$ cat src/rtl/fixed_pkg.sv
// fixed_pkg: shared Q-format defaults, FSM state type and sign/magnitude helper
package fixed_pkg;
  localparam int DEF_WIDTH = 32;
  localparam int DEF_FBITS = 16;
  typedef enum logic [1:0] {IDLE, CALC, DONE} state_t;
  function automatic logic [DEF_WIDTH-1:0] mag(input logic [DEF_WIDTH-1:0] x);
    return x[DEF_WIDTH-1] ? -x : x;
  endfunction
endpackage

$ cat src/rtl/mulfx_mulu.sv
// mulu: unsigned shift-add multiplier core, one multiplier bit per cycle, LSB first
module mulu #(
  parameter int WIDTH = 32
) (
  input  logic               clk,
  input  logic               rst,
  input  logic               load_i,
  input  logic [WIDTH-1:0]   am_i,
  input  logic [WIDTH-1:0]   bm_i,
  output logic [2*WIDTH-1:0] prod_o,
  output logic               last_o
);
  localparam int CW = $clog2(WIDTH + 1);
  logic [WIDTH-1:0] acc_q, mq_q, am_q;
  logic [WIDTH:0]   sum;
  logic [CW-1:0]    cnt_q;
  assign sum    = {1'b0, acc_q} + (mq_q[0] ? {1'b0, am_q} : '0);
  assign prod_o = {acc_q, mq_q};
  assign last_o = cnt_q == CW'(1);
  // load operands, then add-and-shift until the counter runs out
  always_ff @(posedge clk or posedge rst) begin
    if (rst) begin
      acc_q <= '0;
      mq_q  <= '0;
      am_q  <= '0;
      cnt_q <= '0;
    end else if (load_i) begin
      acc_q <= '0;
      mq_q  <= bm_i;
      am_q  <= am_i;
      cnt_q <= CW'(WIDTH);
    end else if (cnt_q != '0) begin
      {acc_q, mq_q} <= {sum, mq_q[WIDTH-1:1]};
      cnt_q <= cnt_q - 1'b1;
    end
  end
endmodule

$ cat src/rtl/mulfx.sv
// mulfx: sequential saturating Q-format multiplier with start/done handshake
module mulfx
  import fixed_pkg::*;
#(
  parameter int WIDTH = DEF_WIDTH,
  parameter int FBITS = DEF_FBITS
) (
  input  logic             clk,
  input  logic             rst,
  input  logic [WIDTH-1:0] a,
  input  logic [WIDTH-1:0] b,
  input  logic             start,
  output logic [WIDTH-1:0] p,
  output logic             ovf,
  output logic             busy,
  output logic             done
);
  localparam logic [2*WIDTH-1:0] HALF = {{WIDTH{1'b0}}, 1'b1, {(WIDTH-1){1'b0}}};
  state_t             state_q, state_d;
  logic               sign_q, fin_q, ovf_q, ovf_d, take, last;
  logic [WIDTH-1:0]   p_q, p_d;
  logic [2*WIDTH-1:0] prod, m;
  mulu #(.WIDTH(WIDTH)) u_mulu (
    .clk    (clk),
    .rst    (rst),
    .load_i (take),
    .am_i   (mag(a)),
    .bm_i   (mag(b)),
    .prod_o (prod),
    .last_o (last)
  );
  assign take = start && state_q != CALC;
  // next state plus truncated, saturated result of the finished product
  always_comb begin
    state_d = take ? CALC : state_q == CALC ? (fin_q ? DONE : CALC) : IDLE;
    m       = prod >> FBITS;
    ovf_d   = sign_q ? m > HALF : m >= HALF;
    p_d     = ovf_d ? {sign_q, {(WIDTH-1){~sign_q}}} : sign_q ? -m[WIDTH-1:0] : m[WIDTH-1:0];
  end
  // fin_q marks the cycle after the last iteration, when the product is final
  always_ff @(posedge clk or posedge rst) begin
    if (rst) begin
      state_q <= IDLE;
      sign_q  <= 1'b0;
      fin_q   <= 1'b0;
      p_q     <= '0;
      ovf_q   <= 1'b0;
    end else begin
      state_q <= state_d;
      fin_q   <= state_q == CALC && last;
      if (take) sign_q <= a[WIDTH-1] ^ b[WIDTH-1];
      if (fin_q) begin
        p_q   <= p_d;
        ovf_q <= ovf_d;
      end
    end
  end
  assign p    = p_q;
  assign ovf  = ovf_q;
  assign busy = state_q == CALC && !fin_q;
  assign done = state_q == DONE;
endmodule
$ cat config.mk
export PLATFORM = asap7
export DESIGN_NAME = mulfx
export DESIGN_NICKNAME = d
export VERILOG_FILES = /design/src/rtl/fixed_pkg.sv /design/src/rtl/mulfx_mulu.sv /design/src/rtl/mulfx.sv
export SDC_FILE = /design/constraint.sdc
export NUM_CORES = 1
export LEC_CHECK = 0
export BUFFER_PORTS_ARGS = -buffer_cell BUFx2_ASAP7_75t_R
export CAP_MARGIN = 30
export CORE_MARGIN = 1
export CORE_UTILIZATION = 49
export CORNER = BC
export CTS_BUF_LIST = BUFx8_ASAP7_75t_R
export DETAILED_ROUTE_END_ITERATION = 8
export PLACE_DENSITY = 0.69
export SYNTH_ARGS = -nofsm -noshare
export SYNTH_HDL_FRONTEND = slang
export SYNTH_HIERARCHICAL = 1
export SYNTH_MINIMUM_KEEP_SIZE = 0
export SYNTH_SLANG_ARGS = --single-unit
$ cat constraint.sdc
# times in ps, capacitances in fF
create_clock -name clk -period 1055 [get_ports clk]
set_input_delay 158.25 -clock clk [delete_from_list [all_inputs] [get_ports clk]]
set_output_delay 158.25 -clock clk [all_outputs]
set_load 2 [all_outputs]
==> results of run 1 <==
-- registers in the layout, summed over array words and instances (netlist names) --
name and flops:
sign_q 1, p 32, u_mulu/mq_q 32, u_mulu/am_q 32, u_mulu/acc_q 32, fin_q 1
state_q 2, u_mulu/cnt_q 6, ovf 1
-- per-layer routing --
layer  wire length (microns)  vias up  global-route usage
M7                         0        -                   0
M6                         0        0                   0
M5                        82        2              0.0216
M4                       314       81              0.0192
M3                      1800      746               0.194
M2                      1530     7346               0.248
M1                         -     4982                   -
-- per-stage QoR --
step,utilization,cell area [sq um]
3_3_place_gp,0.526,191
6_report,0.539,195
4_1_cts,0.538,195
3_5_place_dp,0.527,191
5_1_grt,0.539,195
2_1_floorplan,-,187
-- logic make-up after synthesis --
family                   synth area share
buffers and inverters              0.0825
XOR/XNOR                            0.137
other                            0.000482
adder cells (fa/ha/maj)            0.0120
AO/OA/AOI/OAI                       0.235
flip-flops                          0.290
AND/OR/NAND/NOR                     0.243
-- cells in the final DEF, fill, tap and decap left out, types with 17 or more instances in the layout --
master and instances:
AOI21x1 25, XOR2x2 42, AND2x2 26, TIEHIx1 139, NAND2x1 122, OR4x1 56, OA211x2 49, AND3x1 37
NOR2x1 54, AO221x1 34, OR3x1 68, OR5x1 24, DFFASRHQNx1 139, XNOR2x2 108, OR2x2 42, OAI21x1 23
OA21x2 97, BUFx2 101, INVx1 133, BUFx8 17, AO21x1 69
-- worst max-delay path: stages --
cell and delay, ps:
BUFx2 11, AND2x2 49, INVx2 76, NAND2x1 128, NOR2x1 25, AO221x1 26, OR3x2 23
-- cell type report --
cell class	count	area, sq um	area share
Clock buffer	17	2.97	0.0152
Clock inverter	14	1.17	0.00597
Inverter	137	6.09	0.0312
Multi-Input combinational cell	995	114	0.583
Sequential cell	139	52.7	0.270
Tap cell	140	4.08	0.0209
Tie cell	139	6.08	0.0311
Timing Repair Buffer	108	8.41	0.0431
-- report_power, final --
part,internal [mW],total (mW),switching (mW)
logic,0.723,1.31,0.586
registers,0.354,0.511,0.157
clock network,0.0801,0.165,0.0847
total,1.16,1.98,0.828
-- worst paths after layout --
kind	endpoint	slack, ps	cells past startpoint
worst min-delay path	ovf	39	1
max in group asynchronous	u_mulu/acc_q[30]	777	3
min in group asynchronous	ovf	141	2
worst max-delay path	u_mulu/acc_q[28]	581	7
worst min register to register	ovf	39	1
worst max register to register	u_mulu/acc_q[28]	624	7
==> impl_metrics.toml, run 1 <==
[power_and_ir_drop]
total_power_mw = 1.98
p_leak_nw = 110
p_per_area_nw_per_um2 = 10200
ir_worst_vdd_mv = 2.32

[clock_network]
cts.path.max_buffers = 2
clkTransAtPathRegs_ps = 13
cts_root_buf = "BUFx8"
cts.sinks = 139
h-tree-depth = 4
cts_hold_repair.buffers = 0
cts.repair.resized = 0
insertion_delay_ps = 50
post-cts-setup-buffer-count = 0
cts_tree = "built"
cts_made_buffers = 17

[yosys]
synth-seq-area-share = 0.290
synth_top_cells_by_area = "DFFASRHQNx1 29%, XNOR2x2 9.5%, NAND2x1 5.9%"
synth_common_cells = "139 x DFFASRHQNx1, 134 x INVx1, 122 x NAND2x1"
ys_ff_latch = 139
synthFlopType = "DFFASRHQNx1"
synth.most_common_cell = "DFFASRHQNx1"
syn_inst = 1378
synth_top_cell_area_share = 0.290
synth_cell_types = 51
avgSynthCellArea_sq_um = 0.132
ys_warn_count = 33
yosysTopAreaCell = "DFFASRHQNx1"
ys_async_sr_fraction = 1.00
syn_area_sq_um = 181

[layout]
areaGrowthSynthToFinish_pct = 7.65
diodes = 0
drive_gt1_frac = 0.359
fillers = 1987
final_cells = 1689
final_nets = 1605

[timing]
fmax_ghz = 2.11
worst_slack_ps = 581
fin_crit_ps = 474
whs_ps = 39.2
hold_viol = 0
period_share = 0.449
worstMarginPinSlew_ps = 289
maxSlewViolCount = 0
setup_viol = 0
finalSetupTns_ps = 0
rsz0062_at_grt = "false"
fin_skew_ps = 4.50
relSlewSlack = 0.0984

[die]
io_pins = 102
core_sq_um = 362
die_w_microns = 21.2
initial_utilization = 0.501
num_rows = 70
fp.dieH_microns = 21.2
fp.dieArea_sq_um = 451

[critical_path]
crit_path_end_kind = "register"
critPathKind = "input pin to register"
crit_start = "start"
worst_setup_path_start_kind = "input pin"
r2r-start = "state_q[1]"
cp.arrival_ps = 515
critPathMaxFanout = 55
crit_required_ps = 1096

[routing]
wirelength_mm = 3.73
drt_iter0_drc = 333
wl_per_cell_microns = 2.21
antenna_left = 0
viasPerCell = 7.79
vias = 13200
drt_first_pass_iters = 4
drc = 0

[global_route]
grt_max_degree = 109
grt_pass1_wl_mm = 5.88
grt-ovfl-total = 0
grt_pass1_vias = 11700
grtUsageTotal = 0.0989

[min_path]
hp-start = "ovf"
hp-class = "register to register"

[place]
gp_congestion = 0.579
dp_cells = 1657
io_buffers = 101
dp_hpwl_mm = 2.80
place_ws_ps = 537

[run_status]
outcome = "complete, no violations"

[run]
max-cap-violations = 0
Note: power is estimated with default switching activity, not from simulation.
==> run 2: changes to the inputs <==
--- a/config.mk
+++ b/config.mk
@@ -5,6 +5,7 @@
 export SDC_FILE = /design/constraint.sdc
 export NUM_CORES = 1
 export LEC_CHECK = 0
+export ABC_AREA = 1
 export BUFFER_PORTS_ARGS = -buffer_cell BUFx2_ASAP7_75t_R
 export CAP_MARGIN = 30
 export CORE_MARGIN = 1
==> constraint.sdc (replaced) <==
# times in ps, capacitances in fF
create_clock -name clk -period 490 [get_ports clk]
set_input_delay 73.5 -clock clk [delete_from_list [all_inputs] [get_ports clk]]
set_output_delay 73.5 -clock clk [all_outputs]
set_load 2 [all_outputs]
==> run 2 against run 1 <==
- synthesized cell count is 8.6% higher
- critical endpoint is now u_mulu/acc_q[27]
- critical path type is now register to register
- worst setup slack worse by 430 ps
- global-route usage grew 0.076 points
==> impl_metrics.toml, run 2 <==
[timing]
worst_slack_ps = 148
worstMarginPinSlew_ps = 215
finalSetupTns_ps = 0
fin_skew_ps = 4.13
period_share = 0.699
fin_crit_ps = 342
rsz0062_at_grt = "false"
relSlewSlack = 0.328
fmax_ghz = 2.92
setup_viol = 0
maxSlewViolCount = 0
hold_viol = 0

[clock_network]
clkTransAtPathRegs_ps = 15
cts_made_buffers = 17
cts_tree = "built"
cts_root_buf = "BUFx8"
cts.repair.resized = 0
cts.path.max_buffers = 2
cts_hold_repair.buffers = 0
post-cts-setup-buffer-count = 0
cts.sinks = 139
h-tree-depth = 4
insertion_delay_ps = 51

[critical_path]
crit_slowest_cell = "DFFASRHQNx1"
worst_setup_path_start_kind = "register"
crit_path_max_incr_delay_ps = 85
crit_required_ps = 524
critPathMostFrequentCell = "NOR2x1"
critPathMaxFanout = 29
path_cells = "BUFx6f > NOR2x1 > XOR2x2 > NOR2x1 > NAND2x1 > NOR2x1 > NAND2x1 > OAI21x1 > AND2x2 > OAI21x1"
cp.arrival_ps = 377
crit_path_end_kind = "register"
critPathKind = "register to register"
cp_top_family = "simple AND/OR/NAND/NOR gates"
cp_num_buf_inv = 1

[layout]
areaGrowthSynthToFinish_pct = 10.8
fillers = 2053
final_common_cell = "INVx1"
drive_gt1_frac = 0.252
final_nets = 1786
design_area_sq_um = 208
final_cell_mix = "215 x INVx1, 202 x NOR2x1, 166 x NAND2x1"
diodes = 0

[yosys]
synth_cell_types = 39
yosysTopAreaCell = "DFFASRHQNx1"
ys_async_sr_fraction = 1.00
synthFlopType = "DFFASRHQNx1"
synth_top_cell_area_share = 0.281
synthAdderAreaFrac = 0.00179
synth-xor-area-share = 0.110
synth_top_cells_by_area = "DFFASRHQNx1 28%, NOR2x1 9.4%, XOR2x2 9.3%"
avgSynthCellArea_sq_um = 0.125
ys_ff_latch = 139
synth.most_common_cell = "INVx1"
synth-seq-area-share = 0.281
synth_common_cells = "216 x INVx1, 202 x NOR2x1, 166 x NAND2x1"
ys_warn_count = 33
synth-simple-area-share = 0.293
syn_inst = 1496
synth_compound_area_frac = 0.236
syn_area_sq_um = 187
synth_comb_area_leader = "simple AND/OR/NAND/NOR gates"

[global_route]
grt_pass1_vias = 12000
grt_pass1_wl_mm = 5.99
grt_max_degree = 103
grtUsageTotal = 0.0996
grt-ovfl-total = 0

[power_and_ir_drop]
combPwrFrac = 0.638
p_per_area_nw_per_um2 = 17000
p_int_mw = 1.84
p_sw_frac = 0.479
total_power_mw = 3.54
seqPwrFrac = 0.253
p_leak_nw = 113
ir_worst_vdd_mv = 4.69
power.switching_mw = 1.70
clkPwrFrac = 0.109

[die]
num_rows = 72
die_w_microns = 21.6
initial_utilization = 0.494
fp.dieArea_sq_um = 465
io_pins = 102
fp.dieH_microns = 21.6
core_sq_um = 379

[routing]
viasPerCell = 6.94
wl_per_cell_microns = 1.99
wirelength_mm = 3.73
drt_iter0_drc = 212
antenna_left = 0
drc = 0
vias = 13000
drt_first_pass_iters = 4

[place]
post_dp_cell_area_sq_um = 202
gp_congestion = 0.613
io_buffers = 101
place_ws_ps = 135
dp_hpwl_mm = 2.99

[run]
max-cap-violations = 0

[min_path]
hp-class = "input pin to async pin"

[run_status]
outcome = "complete, no violations"
-- run 2: through the flow --
stage	utilization	cells	hold WS [ps]
global route	0.548	1875	34.8
detailed placement	0.532	1843	39.9
CTS	0.548	1875	35.1
floorplan	-	1633	37.4
global placement	0.531	1841	39.4
finish	0.548	1875	37.6
-- run 2: cell families (layout without fill, tap and decap cells) --
logic type      Yosys count  count (layout)
simple gates            559             559
compound gates          395             395
buf+inv                 271             369
flops                   139             139
xor+xnor                128             128
fa+ha+maj                 2               2
other cells               2             139
-- run 2: path summary, 6_finish.rpt --
check | start | endpoint | slack (ps) | depth (start not counted)
worst min register to register | p[31] | p[31] | 40 | 1
worst max register to register | u_mulu/mq_q[0] | u_mulu/acc_q[27] | 148 | 10
worst min-delay path | rst | p[5] | 38 | 2
min in group clk | a[0] | u_mulu/am_q[0] | 38 | 2
worst max-delay path | u_mulu/mq_q[0] | u_mulu/acc_q[27] | 148 | 10
max in group asynchronous | rst | u_mulu/am_q[28] | 377 | 3
-- run 2: layout make-up --
| cell class | instances | area [sq um] | area share |
|---|---|---|---|
| flip-flops and latches | 139 | 52.7 | 0.254 |
| inverters | 225 | 10.0 | 0.0482 |
| well taps | 144 | 4.20 | 0.0202 |
| multi-input cells | 1084 | 120 | 0.578 |
| clock inverters | 15 | 3.05 | 0.0147 |
| clock buffers | 17 | 2.97 | 0.0143 |
| tie cells | 139 | 6.08 | 0.0293 |
| repair buffers | 112 | 8.62 | 0.0415 |
-- run 2: layer usage --
metal  share of wire  routed length (microns)  vias up  GRT usage
M1                 -                        -     5086          -
M2              0.43                     1590     7217      0.254
M3              0.47                     1760      643      0.193
M4             0.081                      300       74     0.0213
M5             0.020                       76        0     0.0194
M6                 0                        0        0          0
M7                 0                        0        -          0
-- run 2: power groups by stage --
stage / logic [mW] / clock network [mW] / registers, mW
2_1_floorplan: 2.05 / 0 / 0.876
3_5_place_dp: 2.25 / 0 / 0.905
4_1_cts: 2.26 / 0.391 / 0.895
6_report: 2.26 / 0.388 / 0.895
5_1_grt: 2.35 / 0.405 / 0.909
3_3_place_gp: 2.23 / 0 / 0.903
==> run 3: changes to the inputs <==
--- a/config.mk
+++ b/config.mk
@@ -5,7 +5,7 @@
 export SDC_FILE = /design/constraint.sdc
 export NUM_CORES = 1
 export LEC_CHECK = 0
-export ABC_AREA = 1
+export ABC_AREA = 0
 export BUFFER_PORTS_ARGS = -buffer_cell BUFx2_ASAP7_75t_R
 export CAP_MARGIN = 30
 export CORE_MARGIN = 1
==> constraint.sdc (replaced) <==
# times in ps, capacitances in fF
create_clock -name clk -period 320 [get_ports clk]
set_input_delay 48 -clock clk [delete_from_list [all_inputs] [get_ports clk]]
set_output_delay 48 -clock clk [all_outputs]
set_load 2 [all_outputs]
==> run 3 against run 2 <==
- maximum frequency increased by 7.2%
- design area is 3.1% lower
- worst setup slack got worse by 150 ps
- combinational power increased by 100%
- power is 89% higher
- sequential power grew 78%
- critical endpoint is now u_mulu/acc_q[24]
==> impl_metrics.toml, run 3 (synthesis results as in run 1) <==
[critical_path]
crit_start = "u_mulu/mq_q[0]"
path_cells = "BUFx6f > BUFx6f > OA21x2 > OR4x1 > OA22x2 > AO21x1 > AO31x2 > OA211x2 > XNOR2x1 > AO21x1"
critPathKind = "register to register"
crit_required_ps = 354
critPathCapture = "u_mulu/acc_q[24]"
r2r-start = "u_mulu/mq_q[0]"
crit_slowest_cell = "DFFASRHQNx1"
cp.arrival_ps = 353
crit_path_end_kind = "register"
reg2reg_depth = 10
crit_cells = 10
r2r_slack_ps = 0.8
critPathMaxFanout = 37
worst_setup_path_start_kind = "register"
cp_top_family = "compound AO/OA/AOI/OAI gates"
cp_num_buf_inv = 2
crit_path_max_incr_delay_ps = 46
r2r_end = "u_mulu/acc_q[24]"

[layout]
multi_input_comb_area_sq_um = 114
final_cells = 1739
seqCellArea_sq_um = 52.7
final_nets = 1654
drive_gt1_frac = 0.380
final_cell_mix = "139 x DFFASRHQNx1, 139 x TIEHIx1, 132 x INVx1"
diodes = 0
fillers = 1919
areaGrowthSynthToFinish_pct = 10.9

[global_route]
grt-ovfl-total = 0
grt.m2_usage = 0.262
globalRoute.busiestLayer = "M2"
grt_pass1_wl_mm = 6.04
grt_pass1_vias = 11800
grt.m4_usage = 0.0222
grtUsageTotal = 0.102
grtUsagem3 = 0.194
grt_max_degree = 78

[run_status]
outcome = "complete, no violations"

[timing]
fin_crit_ps = 319
hold_viol = 0
whs_ps = 14.6
maxSlewViolCount = 0
worst_slack_ps = 0.767
rsz0062_at_grt = "false"
worstMarginPinSlew_ps = 148
relSlewSlack = 0.539
fmax_ghz = 3.13
fin_skew_ps = 4.05
setup_viol = 0
period_share = 0.998

[power_and_ir_drop]
p_leak_nw = 115
total_power_mw = 6.70
ir_worst_vdd_mv = 8.77
p_per_area_nw_per_um2 = 33300

[clock_network]
cts.path.max_buffers = 2
clkTransAtPathRegs_ps = 14
cts_tree = "built"
cts.repair.resized = 0
cts_root_buf = "BUFx8"
cts.sinks = 139
h-tree-depth = 4
post-cts-setup-buffer-count = 0
cts_hold_repair.buffers = 0
cts_made_buffers = 17
insertion_delay_ps = 50

[place]
gp_congestion = 0.591
io_buffers = 101
place_ws_ps = 14.7
dp_hpwl_mm = 2.99
dp_cells = 1705

[routing]
wl_per_cell_microns = 2.25
drc = 0
wirelength_mm = 3.92
antenna_left = 0
vias = 13500
viasPerCell = 7.78
drt_iter0_drc = 361
drt_first_pass_iters = 5

[die]
core_sq_um = 362
initial_utilization = 0.501
fp.dieArea_sq_um = 451
die_w_microns = 21.2
io_pins = 102
num_rows = 70
fp.dieH_microns = 21.2

[run]
max-cap-violations = 0

[min_path]
hp-class = "input pin to register"
[run 3: cell types whose count changed in the layout (fill, tap and decap cells not counted), moves of 68 or more]
cell and change:
NOR2x1 -148, OR3x1 +68, OAI21x1 -102, XNOR2x2 +89, OA21x2 +68, INVx1 -83
[run 3: layout make-up]
| type | count | share of cell area |
|---|---|---|
| multi-input combinational | 995 | 0.566 |
| sequential | 139 | 0.262 |
| timing repair buffer | 157 | 0.0653 |
| inverter | 137 | 0.0304 |
| tie | 139 | 0.0302 |
| tap | 140 | 0.0203 |
| clock buffer | 18 | 0.0157 |
| clock inverter | 14 | 0.0107 |
[run 3: stage by stage]
stage / util / instance area [sq um] / TNS, ps
floorplan: - / 188 / -146
global placement: 0.540 / 196 / 0
detailed placement: 0.540 / 196 / 0
CTS: 0.554 / 201 / 0
global route: 0.555 / 201 / 0
finish: 0.555 / 201 / 0
[run 3: how the worst min path moves through the flow]
stage          start          to  slack, ps  cells after the start
2_1_floorplan  p[21]       p[21]         37                      1
3_3_place_gp     ovf         ovf         39                      1
3_5_place_dp     ovf         ovf         39                      1
4_1_cts        start  state_q[0]         11                      2
5_1_grt        start  state_q[0]         12                      2
6_report       start  state_q[0]         15                      2
[run 3: worst register-to-register path, stage delays in order, from the launching register on]
cell         delay (ps)
DFFASRHQNx1          46
BUFx6f               20
BUFx6f               21
OA21x2               56
OR4x1                40
OA22x2               30
AO21x1               19
AO31x2               15
OA211x2              30
XNOR2x1              11
AO21x1               16
[run 3: layer usage]
layer,vias up,routed length [microns]
M1,5082,-
M2,7508,1590
M3,849,1840
M4,91,392
M5,0,88
M6,0,0
M7,-,0
[run 3: where the power goes]
part	leakage (nW)	switching [mW]	internal, mW
registers	16.2	0.420	1.16
logic	95.0	2.08	2.45
clock network	3.74	0.297	0.283
